### src/rtl/load_buffer.sv
// rtl/load_buffer.sv - load-side memory stage: address generation, load FIFO, memory sequencing, CDB broadcast
module load_buffer #(
  parameter int DEPTH             = 4,
  parameter int INSTRUCTION_WIDTH = 32,
  parameter int ROB_WIDTH         = 4,
  parameter int INST_TYPE_WIDTH   = 3,
  parameter logic [INST_TYPE_WIDTH-1:0] TYPE_LB  = 3'd0,
  parameter logic [INST_TYPE_WIDTH-1:0] TYPE_LH  = 3'd1,
  parameter logic [INST_TYPE_WIDTH-1:0] TYPE_LW  = 3'd2,
  parameter logic [INST_TYPE_WIDTH-1:0] TYPE_LBU = 3'd3,
  parameter logic [INST_TYPE_WIDTH-1:0] TYPE_LHU = 3'd4,
  parameter logic [INST_TYPE_WIDTH-1:0] TYPE_SB  = 3'd5,
  parameter logic [INST_TYPE_WIDTH-1:0] TYPE_SH  = 3'd6,
  parameter logic [INST_TYPE_WIDTH-1:0] TYPE_SW  = 3'd7
) (
  input  logic                         clk_in,
  input  logic                         rst_in,
  input  logic                         rdy_in,
  input  logic                         lsqueue_en_in,
  input  logic [INSTRUCTION_WIDTH-1:0] lsqueue_A_in,
  input  logic [INSTRUCTION_WIDTH-1:0] lsqueue_vj_in,
  input  logic [ROB_WIDTH-1:0]         lsqueue_dest_in,
  input  logic [INST_TYPE_WIDTH-1:0]   lsqueue_inst_type_in,
  output logic                         lbuffer_rdy_out,
  output logic                         mem_req_out,
  output logic [31:0]                  mem_addr_out,
  output logic [1:0]                   mem_size_out,
  input  logic                         mem_done_in,
  input  logic [31:0]                  mem_data_in,
  output logic                         cdb_en_out,
  output logic [ROB_WIDTH-1:0]         cdb_dest_out,
  output logic [31:0]                  cdb_value_out,
  input  logic                         rob_flush_in,
  output logic                         rob_addr_en_out,
  output logic [ROB_WIDTH-1:0]         rob_addr_dest_out,
  output logic [31:0]                  rob_addr_out
);

  localparam int PTR_W = $clog2(DEPTH);
  localparam int CNT_W = PTR_W + 1;

  typedef enum logic [1:0] {S_IDLE, S_WAIT, S_DRAIN} state_t;

  state_t state, state_d;

  logic [31:0]                fifo_addr [DEPTH];
  logic [ROB_WIDTH-1:0]       fifo_dest [DEPTH];
  logic [INST_TYPE_WIDTH-1:0] fifo_type [DEPTH];

  logic [PTR_W-1:0] head, tail;
  logic [CNT_W-1:0] count;

  logic [31:0] issue_addr;
  logic        is_load, is_store, accept, push;
  logic        issue, pop, req_clr;

  function automatic logic [1:0] size_of(input logic [INST_TYPE_WIDTH-1:0] t);
    if (t == TYPE_LB || t == TYPE_LBU) return 2'd0;
    if (t == TYPE_LH || t == TYPE_LHU) return 2'd1;
    return 2'd2;
  endfunction

  function automatic logic [31:0] extend(input logic [INST_TYPE_WIDTH-1:0] t, input logic [31:0] d);
    if (t == TYPE_LB)  return {{24{d[7]}}, d[7:0]};
    if (t == TYPE_LBU) return {24'd0, d[7:0]};
    if (t == TYPE_LH)  return {{16{d[15]}}, d[15:0]};
    if (t == TYPE_LHU) return {16'd0, d[15:0]};
    return d;
  endfunction

  assign issue_addr = 32'(lsqueue_vj_in + lsqueue_A_in);
  assign is_load    = lsqueue_inst_type_in inside {TYPE_LB, TYPE_LH, TYPE_LW, TYPE_LBU, TYPE_LHU};
  assign is_store   = lsqueue_inst_type_in inside {TYPE_SB, TYPE_SH, TYPE_SW};
  assign accept     = rdy_in && lsqueue_en_in && !rob_flush_in;
  assign push       = accept && is_load;

  // Leaves room for the one issue the queue may already have in flight
  assign lbuffer_rdy_out = ({1'b0, count} + {{CNT_W{1'b0}}, lsqueue_en_in})
                           <= (CNT_W+1)'(DEPTH - 2);

  always_comb begin
    state_d = state;
    issue   = 1'b0;
    pop     = 1'b0;
    req_clr = 1'b0;
    case (state)
      S_IDLE: begin
        if (!rob_flush_in && count != '0) begin
          issue   = 1'b1;
          state_d = S_WAIT;
        end
      end
      S_WAIT: begin
        if (mem_done_in) begin
          req_clr = 1'b1;
          pop     = !rob_flush_in;
          state_d = S_IDLE;
        end else if (rob_flush_in) begin
          state_d = S_DRAIN;
        end
      end
      S_DRAIN: begin
        if (mem_done_in) begin
          req_clr = 1'b1;
          state_d = S_IDLE;
        end
      end
      default: state_d = S_IDLE;
    endcase
  end

  // Entry storage needs no reset; occupancy is tracked by head/tail/count
  always_ff @(posedge clk_in) begin
    if (push) begin
      fifo_addr[tail] <= issue_addr;
      fifo_dest[tail] <= lsqueue_dest_in;
      fifo_type[tail] <= lsqueue_inst_type_in;
    end
  end

  always_ff @(posedge clk_in or posedge rst_in) begin
    if (rst_in) begin
      state             <= S_IDLE;
      head              <= '0;
      tail              <= '0;
      count             <= '0;
      mem_req_out       <= 1'b0;
      mem_addr_out      <= '0;
      mem_size_out      <= '0;
      cdb_en_out        <= 1'b0;
      cdb_dest_out      <= '0;
      cdb_value_out     <= '0;
      rob_addr_en_out   <= 1'b0;
      rob_addr_dest_out <= '0;
      rob_addr_out      <= '0;
    end else if (rdy_in) begin
      state           <= state_d;
      cdb_en_out      <= pop;
      rob_addr_en_out <= accept && is_store;
      if (accept && is_store) begin
        rob_addr_dest_out <= lsqueue_dest_in;
        rob_addr_out      <= issue_addr;
      end
      if (issue) begin
        mem_req_out  <= 1'b1;
        mem_addr_out <= fifo_addr[head];
        mem_size_out <= size_of(fifo_type[head]);
      end else if (req_clr) begin
        mem_req_out <= 1'b0;
      end
      if (pop) begin
        cdb_dest_out  <= fifo_dest[head];
        cdb_value_out <= extend(fifo_type[head], mem_data_in);
      end
      if (rob_flush_in) begin
        head  <= '0;
        tail  <= '0;
        count <= '0;
      end else begin
        if (push) tail <= tail + PTR_W'(1);
        if (pop)  head <= head + PTR_W'(1);
        case ({push, pop})
          2'b10:   count <= count + CNT_W'(1);
          2'b01:   count <= count - CNT_W'(1);
          default: count <= count;
        endcase
      end
    end
  end

endmodule

### config.mk
export PLATFORM = ihp-sg13g2
export DESIGN_NAME = load_buffer
export DESIGN_NICKNAME = d
export VERILOG_FILES = /design/src/rtl/load_buffer.sv
export SDC_FILE = /design/constraint.sdc
export NUM_CORES = 1
export LEC_CHECK = 0
export BUFFER_PORTS_ARGS = -buffer_cell sg13g2_buf_2
export CAP_MARGIN = 20
export CELL_PAD_IN_SITES_DETAIL_PLACEMENT = 1
export CELL_PAD_IN_SITES_GLOBAL_PLACEMENT = 1
export CORE_MARGIN = 24
export CORE_UTILIZATION = 52
export CTS_BUF_LIST = sg13g2_buf_2
export DETAILED_ROUTE_END_ITERATION = 7
export PLACE_DENSITY = 0.88
export SLEW_MARGIN = 20
export SYNTH_ARGS = -nofsm -noshare
export SYNTH_HDL_FRONTEND = slang
export SYNTH_SLANG_ARGS = --single-unit
### constraint.sdc
create_clock -name clk_in -period 6.71 [get_ports clk_in]
set_input_delay 0 -clock clk_in [delete_from_list [all_inputs] [get_ports clk_in]]
set_output_delay 0 -clock clk_in [all_outputs]
set_load 0.03 [all_outputs]
; ---- Yosys cells after proc, flatten, opt, wreduce, memory -nomap -nowiden
; Memory sizes are Yosys's and may differ from the RTL's. A register that Yosys moved wholly into a read port is not among the register bits.
; Index checks and enable logic that the tools add are counted.
[classes]
n_eq_ne = 17
bitwise_logic = 0
mux = 58
div_mod_pow = 0
mul = 0
n_shift = 0
n_reduce_logical = 27
add_sub_neg = 6
order_cmp = 1
[op_table]
columns = cell, n
row1 = two-way mux 32 bit, 8
row2 = two-way mux 1 bit, 35
row3 = adder 32 bit, 1
row4 = two-way mux 2 bit, 12
row5 = "equality test 3 bit, second input constant", 5
row6 = AND reduction 2 bit, 7
row7 = "equality test 3 x 2 -> 1 bit, second input constant", 3
row8 = nonzero test 3 bit, 3
row9 = "equality test 3 x 1 -> 1 bit, second input constant", 2
row10 = logical NOT 3 bit, 2
row11 = one-hot mux 2 bit (3 select lines), 1
row12 = one-hot mux 3 bit (2 select lines), 1
row13 = nonzero test 2 bit, 3
row14 = logical AND 1 bit, 5
row15 = nonzero test 5 bit, 1
row16 = "adder 2 x 1 -> 2 bit, second input constant", 2
row17 = adder 3 x 1 -> 4 bit, 1
row18 = "equality test 2 x 1 -> 1 bit, second input constant", 2
row19 = "equality test 2 bit, second input constant", 2
row20 = "less-or-equal comparator 4 x 2 -> 1 bit, second input constant", 1
row21 = "inequality test 2 bit, second input constant", 2
row22 = AND reduction 4 bit, 1
row23 = "adder 3 x 1 -> 3 bit, second input constant", 1
row24 = two-way mux 3 bit, 1
row25 = other kinds (6), 7
[word_totals]
word_cells = 123
rom_bits = 0
register_bits = 82
inputBits = 109
mem_count = 3
latch_bits = 0
ram_bits = 156
[memory_table]
columns = memory, words, width, rd, rd_clocked_by_memory_dff, write_ports, line
row1 = fifo_addr, 4, 32, 1, 1, 1, 46  ; logic [31:0] fifo_addr [DEPTH];
row2 = fifo_dest, 4, 4, 1, 1, 1, 47  ; logic [ROB_WIDTH-1:0] fifo_dest [DEPTH];
row3 = fifo_type, 4, 3, 1, 0, 1, 48  ; logic [INST_TYPE_WIDTH-1:0] fifo_type [DEPTH];

; ---- Longest topological paths before layout
; Gate-level depths: netlist of run 1.
[logic_depth]
ltp_word = 21
depth_mapped = 14
ltp_nobuf = 10

; ---- Worst setup path before layout of run 1
; OpenSTA, ideal clock, no wires.
[synth_path]
path_kind = input to register
startpoint = in lsqueue_A_in[2]
endpoint = mem fifo_addr[0][31]
path_slack_ns = 5.112
arrival_time_ns = 1.476
n_path_buf = 4
t_required_ns = 6.588
cell_stages = 14
setup_time_ns = 0.122
cell_sequence = buf_8 -> nor2_2 -> or4_1 -> buf_4 -> and4_2 -> or3_1 -> a221oi_1 -> buf_4 -> a221oi_1 -> buf_4 -> o21ai_1 -> nand4_1 -> xnor2_1 -> mux2_1
[synth_via]
elab_chain_len = 1
[synth_lines]
columns = element, line
row1 = from (decl), 20  ; input logic [INSTRUCTION_WIDTH-1:0] lsqueue_A_in,
row2 = adder 32 bit, 71  ; assign issue_addr = 32'(lsqueue_vj_in + lsqueue_A_in);
row3 = to (decl), 46
; No other way between the ends.

; ---- Final worst setup path of run 1
[layout_path]
startpoint = in lsqueue_vj_in[3]
endpoint = mem fifo_addr[0][27]
[layout_via]
elab_chain_len = 1
[layout_lines]
columns = element, line
row1 = from (decl), 21  ; input logic [INSTRUCTION_WIDTH-1:0] lsqueue_vj_in,
row2 = adder 32 bit, 71
; No other way between the ends.

==> results.yml, run 1 <==
die:
  num_tap_cells: 0
  core-area_mm2: 0.0470
  fp.dieW_um: 266
  die-area_mm2: 0.0708
  die_h_um: 266
  initial_core_util: 0.527
  num_rows: 57
  io_pins: 219
drt:
  dr_wl_metal3_um: 24500
  drtIter0Drc: 647
  wl_per_cell_um: 34.4
  vias: 10700
  viasPerCell: 6.13
  finalWirelength_um: 60000
  metal4_wirelength_um: 1880
  drc: 0
  drtAntennaViolNets: 0
  dr.pass1.iters: 5
  wl_metal2_um: 33600
placed_design:
  place.gp.congestion: 0.555
  dp_hpwl_um: 41600
  postPlaceCellArea_mm2: 0.0275
  port_buffers: 218
critical_path:
  critPathKind: "in2reg"
  critPathMaxFanout: 5
  cp-start-kind: "input pin"
  crit_buf_inv: 5
  cp_num_cells: 15
  arrival_ns: 3.32
  reg2reg_depth: 8
  critPathMostFrequentCell: "dlygate4sd3_1"
  critical_path_required_ns: 7.11
  max_stage_delay_ns: 0.41
  endpoint_kind: "register"
  crit_family: "buffers and inverters"
  path_cells: "dlygate4sd3_1 -> buf_2 -> nor2_1 -> or4_1 -> and4_2 -> or3_1 -> a221oi_1 -> a21oi_1 -> nand2b_1 -> a21o_1 -> dlygate4sd3_1 -> a21o_1 -> dlygate4sd3_1 -> nand3_1 -> dlygate4sd3_1"
  critical_path.slowest_cell: "dlygate4sd3_1"
clock_network:
  postCtsResizedCells: 0
  cts_setup_buffers: 0
  cts_tree: "built"
  cts.sinks: 274
  ctsHoldBuffers: 81
  cts_inserted_buffers: 80
  clock_latency_ns: 0.52
  cts-root-buf: "buf_2"
  clockBufferDepth: 3
  cts.clk_slew.worst_paths_ns: 0.06
  cts_max_level: 4
cells_and_area:
  nets: 1821
  area_growth_pct: 22.2
  final_area_mm2: 0.0302
  fillers: 2802
  num_antenna_cells: 0
  drive_gt1_frac: 0.183
grt:
  grt_overflow: 0
  grt_pass1_wl_um: 88100
  grt_pass1_vias: 11300
  grt_max_degree: 17
  grt_antenna_before_repair: 1
  track_usage: 0.109
timing:
  setup_viol: 0
  slew_viol_final: 0
  finalHoldViolCount: 0
  fin_crit_ns: 2.92
  skew_ns: 0.0290
  finalSetupTns_ns: 0
  rsz0062_at_grt: "false"
  max_freq_mhz: 342
  tightest_slew_ns: 1.26
  drv_fanout: 1
  period_share: 0.435
  slew_headroom: 0.499
worst_hold_path:
  holdPathStages: 4
  hold_path_class: "in2reg"
power:
  p_per_area_mw_per_mm2: 175
  power_leakage_nw: 1060
  ir_drop_mv: 3.50
  power_w: 0.00528
synth:
  syn-cell-area_mm2: 0.0247
  synth-main-ff-cell: "dfrbpq_1"
  yosysSeqAreaShare: 0.542
  synth_area_per_cell_um2: 21.4
  synth_seq_cells: 274
  ys_types: 40
  synthCells: 1155
  synth_warnings: 1
status:
  violations: "fanout limit"
  outcome: "complete, but fails checks"
job:
  max-cap-violations: 0
[path summary, 6_finish.rpt]
path / startpoint / end / slack [ns]
max: lsqueue_vj_in[3] / fifo_addr[0][27] / 3.79
min: lsqueue_A_in[18] / fifo_addr[1][18] / 0.04
max reg2reg: tail[0] / fifo_addr[0][27] / 4.32
min reg2reg: fifo_addr[1][23] / fifo_addr[1][23] / 0.30
max in group asynchronous: rst_in / rob_addr_out[9] / 5.01
min in group asynchronous: rst_in / cdb_value_out[11] / 0.18
[sequential cells by signal, summed over array words and instances, names as in the netlist]
signal / flops
rob_addr_out: 32
cdb_en_out: 1
mem_req_out: 1
tail: 2
fifo_type: 12
rob_addr_dest_out: 4
fifo_addr: 128
head: 2
rob_addr_en_out: 1
count: 3
fifo_dest: 16
cdb_value_out: 32
mem_addr_out: 32
mem_size_out: 2
cdb_dest_out: 4
state: 2
[per-layer routing]
layer   GRT usage  part of all wire  vias to the layer above
Metal3      0.159              0.41                      248
Metal5          0           0.00055                        -
Metal1          -                 -                     5277
Metal4    0.00259             0.031                        4
Metal2      0.288              0.56                     5171
[cell families after synthesis]
group / share of synthesized area
buffers and inverters: 0.0456
multiplexers: 0.210
AND/OR/NAND/NOR: 0.0910
flip-flops: 0.542
AO/OA/AOI/OAI: 0.0724
XOR/XNOR: 0.0387
other: 0.000293
[Yosys cell counts (3+ instances only)]
| cell | n | share of area |
|---|---|---|
| mux4_1 | 39 | 0.060 |
| and2_1 | 13 | 0.0048 |
| nand3_1 | 15 | 0.0055 |
| dfrbpq_1 | 274 | 0.54 |
| inv_1 | 40 | 0.0088 |
| a21oi_1 | 30 | 0.011 |
| buf_4 | 6 | 0.0035 |
| xnor2_1 | 47 | 0.028 |
| nor3_1 | 13 | 0.0048 |
| nand2b_1 | 12 | 0.0044 |
| nand3b_1 | 3 | 0.0015 |
| nand4_1 | 10 | 0.0044 |
| mux2_1 | 204 | 0.15 |
| and3_1 | 5 | 0.0026 |
| a21o_1 | 22 | 0.011 |
| a221oi_1 | 7 | 0.0041 |
| xor2_1 | 19 | 0.011 |
| a22oi_1 | 34 | 0.015 |
| buf_8 | 12 | 0.011 |
| buf_2 | 18 | 0.0066 |
| o21ai_1 | 80 | 0.029 |
| a21oi_2 | 3 | 0.0018 |
| nor2b_1 | 11 | 0.0040 |
| nand2_1 | 106 | 0.031 |
| buf_1 | 51 | 0.015 |
| nor3_2 | 3 | 0.0020 |
| nor2_1 | 57 | 0.017 |
| or2_1 | 6 | 0.0022 |
[cells in the final DEF, fill, tap and decap left out, drive strengths merged, types with 16 or more instances in the layout]
master	Yosys	layout
dlygate4sd3	0	109
tiehi	1	156
nor2	59	59
buf	87	379
xnor2	47	47
nand2	107	107
xor2	19	19
a21o	22	22
a21oi	33	33
inv	41	76
nor3	16	16
mux4	39	39
dfrbpq	274	274
a22oi	34	34
mux2	204	204
o21ai	80	80
[where the power goes]
| part | internal, W | switching [W] |
|---|---|---|
| Sequential | 0.00295 | 0.000218 |
| Clock | 0.000255 | 0.000428 |
| Combinational | 0.000667 | 0.000757 |
| Total | 0.00388 | 0.00140 |
[per-stage QoR]
| step | hold slack, ns | cells | utilization | worst slack, ns |
|---|---|---|---|---|
| after floorplan | 0.0992 | 1310 | - | 4.48 |
| after global placement | 0.166 | 1521 | 0.586 | 4.50 |
| after detailed placement | 0.170 | 1521 | 0.586 | 4.41 |
| after CTS | 0.00185 | 1718 | 0.634 | 3.92 |
| after global routing | -0.00776 | 1746 | 0.644 | 3.67 |
| final | 0.0354 | 1746 | 0.644 | 3.79 |
[final cells by class]
cell class / instances / area (um2) / area share
Clock buffer: 81 / 735 / 0.0243
Tie cell: 156 / 1130 / 0.0374
Clock inverter: 35 / 203 / 0.00672
Inverter: 41 / 225 / 0.00744
Timing Repair Buffer: 407 / 4340 / 0.143
Sequential cell: 274 / 13400 / 0.444
Multi-Input combinational cell: 752 / 10200 / 0.337
[worst register-to-register path, stage by stage (launching register included)]
cell and delay (ns):
dfrbpq_1 0.23, nor3_1 0.50, buf_1 0.27, buf_1 0.22, nand2_1 0.14, a21o_1 0.14, dlygate4sd3_1 0.38, nand3_1 0.05
dlygate4sd3_1 0.38
No activity file was read; power rests on OpenSTA's default activity.
==> run 2, diff against run 1 <==
--- a/config.mk
+++ b/config.mk
@@ -10,10 +10,10 @@
 export CELL_PAD_IN_SITES_DETAIL_PLACEMENT = 1
 export CELL_PAD_IN_SITES_GLOBAL_PLACEMENT = 1
 export CORE_MARGIN = 24
-export CORE_UTILIZATION = 52
+export CORE_UTILIZATION = 49
 export CTS_BUF_LIST = sg13g2_buf_2
 export DETAILED_ROUTE_END_ITERATION = 7
-export PLACE_DENSITY = 0.88
+export PLACE_DENSITY = 0.83
 export SLEW_MARGIN = 20
 export SYNTH_ARGS = -nofsm -noshare
 export SYNTH_HDL_FRONTEND = slang
==> constraint.sdc (replaced) <==
create_clock -name clk_in -period 2.8 [get_ports clk_in]
set_input_delay 0 -clock clk_in [delete_from_list [all_inputs] [get_ports clk_in]]
set_output_delay 0 -clock clk_in [all_outputs]
set_load 0.03 [all_outputs]
==> results.yml, run 2 (synthesized netlist as in run 1, its figures left out) <==
die:
  num_rows: 58
  fp.dieW_um: 273
  initial_core_util: 0.503
  die_h_um: 273
  core-area_mm2: 0.0493
  io_pins: 219
  num_tap_cells: 0
  die-area_mm2: 0.0744
power:
  ir_drop_mv: 3.92
  power.share.combinational: 0.271
  seqPwrFrac: 0.591
  p_int_w: 0.00945
  p_clk_frac: 0.138
  sw_frac_of_total: 0.263
  p_sw_w: 0.00337
  p_per_area_mw_per_mm2: 418
  power_leakage_nw: 1190
critical_path:
  endpoint_kind: "register"
  arrival_ns: 2.94
  timing.rr.end: "cdb_value_out[30]"
  reg2reg_depth: 8
  critical_path_required_ns: 3.19
  r2r_slack_ns: 0.75
  cp-start-kind: "input pin"
  critPathMaxFanout: 8
  rr_startpoint: "head[0]"
  critPathKind: "in2reg"
status:
  outcome: "complete, but fails checks"
  violations: "fanout limit"
cells_and_area:
  largest_register_ff_count: 128
  nets: 1844
  num_antenna_cells: 0
  fillers: 2970
  drive_gt1_frac: 0.193
  regMostFlops: "fifo_addr"
  final_area_mm2: 0.0306
  area_growth_pct: 23.8
  final_cells: 1779
  layout_commonest_cell: "buf_2"
  mostFrequentLayoutCells: "buf_2, dfrbpq_1, mux2_1, tiehi, dlygate4sd3_1"
drt:
  wl_per_cell_um: 33.5
  finalWirelength_um: 59600
  highest_layer: "Metal5"
  drtIter0Drc: 526
  drc: 0
  dr.pass1.iters: 4
  metal4_wirelength_um: 1180
  wl_metal2_um: 33100
  drtAntennaViolNets: 0
  dr_wl_metal3_um: 25300
  viasPerCell: 5.95
  vias: 10600
grt:
  grt_overflow: 0
  grt_max_degree: 17
  grt_pass1_vias: 11300
  grt_pass1_wl_um: 85300
  grt_antenna_before_repair: 1
  track_usage: 0.0993
clock_network:
  postCtsResizedCells: 0
  clock_latency_ns: 0.53
  cts.clk_slew.worst_paths_ns: 0.06
  cts_max_level: 4
  cts_tree: "built"
  clockBufferDepth: 3
  cts_inserted_buffers: 83
  cts-root-buf: "buf_2"
  cts.sinks: 274
worst_hold_path:
  min-delay-start: "lsqueue_A_in[13]"
  hold_path_class: "in2reg"
  holdPathStages: 5
  holdPathEnd: "fifo_addr[3][14]"
placed_design:
  place.gp.congestion: 0.551
  port_buffers: 218
  dp_hpwl_um: 41300
  postPlaceCellArea_mm2: 0.0276
  dp_cells: 1528
timing:
  drv_fanout: 1
  rsz0062_at_grt: "false"
  finalSetupTns_ns: 0
  finalHoldViolCount: 0
  period_share: 0.911
  slew_headroom: 0.766
  slew_viol_final: 0
  skew_ns: 0.0665
  hold_ws_ns: 0.0430
  fin_crit_ns: 2.55
  tightest_slew_ns: 0.587
  max_freq_mhz: 392
  setup_viol: 0
job:
  max-cap-violations: 0
run 2: changes by cell type in the layout (fill, tap and decap cells not counted):
cell,delta
buf_2,+26
dlygate4sd3_1,+11
buf_1,-1
inv_1,-1
inv_2,-1
inv_4,-1
run 2: critical path, cell delays in order:
cell           delay (ns)
dlygate4sd3_1        0.40
buf_2                0.12
o21ai_1              0.23
nand3_1              0.38
nor3_1               0.26
buf_1                0.26
buf_1                0.28
nand2_1              0.10
a21o_1               0.12
dlygate4sd3_1        0.38
nand3_1              0.04
dlygate4sd3_1        0.37
run 2: metrics by stage:
stage                     worst slack (ns)  total power, W   util
final                                0.250          0.0128  0.622
after global placement               0.546          0.0107  0.560
after global routing                 0.115          0.0134  0.622
after floorplan                      0.570         0.00972      -
after detailed placement             0.479          0.0108  0.560
after CTS                            0.109          0.0127  0.613
run 2: power by group through the flow:
stage	Sequential (W)	Clock [W]	Combinational (W)
2_1_floorplan	0.00808	0	0.00164
3_3_place_gp	0.00761	0	0.00313
3_5_place_dp	0.00764	0	0.00321
4_1_cts	0.00756	0.00173	0.00340
5_1_grt	0.00767	0.00195	0.00373
6_report	0.00758	0.00177	0.00347
run 2: routing by layer:
metal   global-route usage  up-vias
Metal2               0.253     5068
Metal4             0.00105        4
Metal1                   -     5343
Metal3               0.154      167
Metal5                   0        -
run 2: how the worst max path moves through the flow:
stage	start	endpoint	slack, ns	cells past startpoint
5_1_grt	lsqueue_inst_type_in[1]	fifo_addr[0][27]	0.12	12
3_5_place_dp	lsqueue_vj_in[1]	fifo_addr[1][30]	0.48	11
2_1_floorplan	rst_in	cdb_dest_out[0]	0.57	1
3_3_place_gp	lsqueue_vj_in[1]	rob_addr_out[31]	0.55	11
6_report	lsqueue_inst_type_in[1]	fifo_addr[0][27]	0.25	12
4_1_cts	lsqueue_A_in[2]	fifo_addr[0][27]	0.11	15
run 2: timing repair:
| action | 4_1_cts | 5_1_grt |
|---|---|---|
| hold buffers | 95 | 25 |
| setup endpoints to repair | 0 | 1 |
| setup buffers | 0 | 2 |
| hold endpoints to repair | 139 | 40 |
run 2: layout make-up:
type	instances	area, um2	area share
Clock buffer	97	880	0.0287
Clock inverter	32	180	0.00586
Inverter	41	225	0.00735
Multi-Input combinational cell	752	10200	0.333
Sequential cell	274	13400	0.438
Tie cell	156	1130	0.0370
Timing Repair Buffer	427	4600	0.150
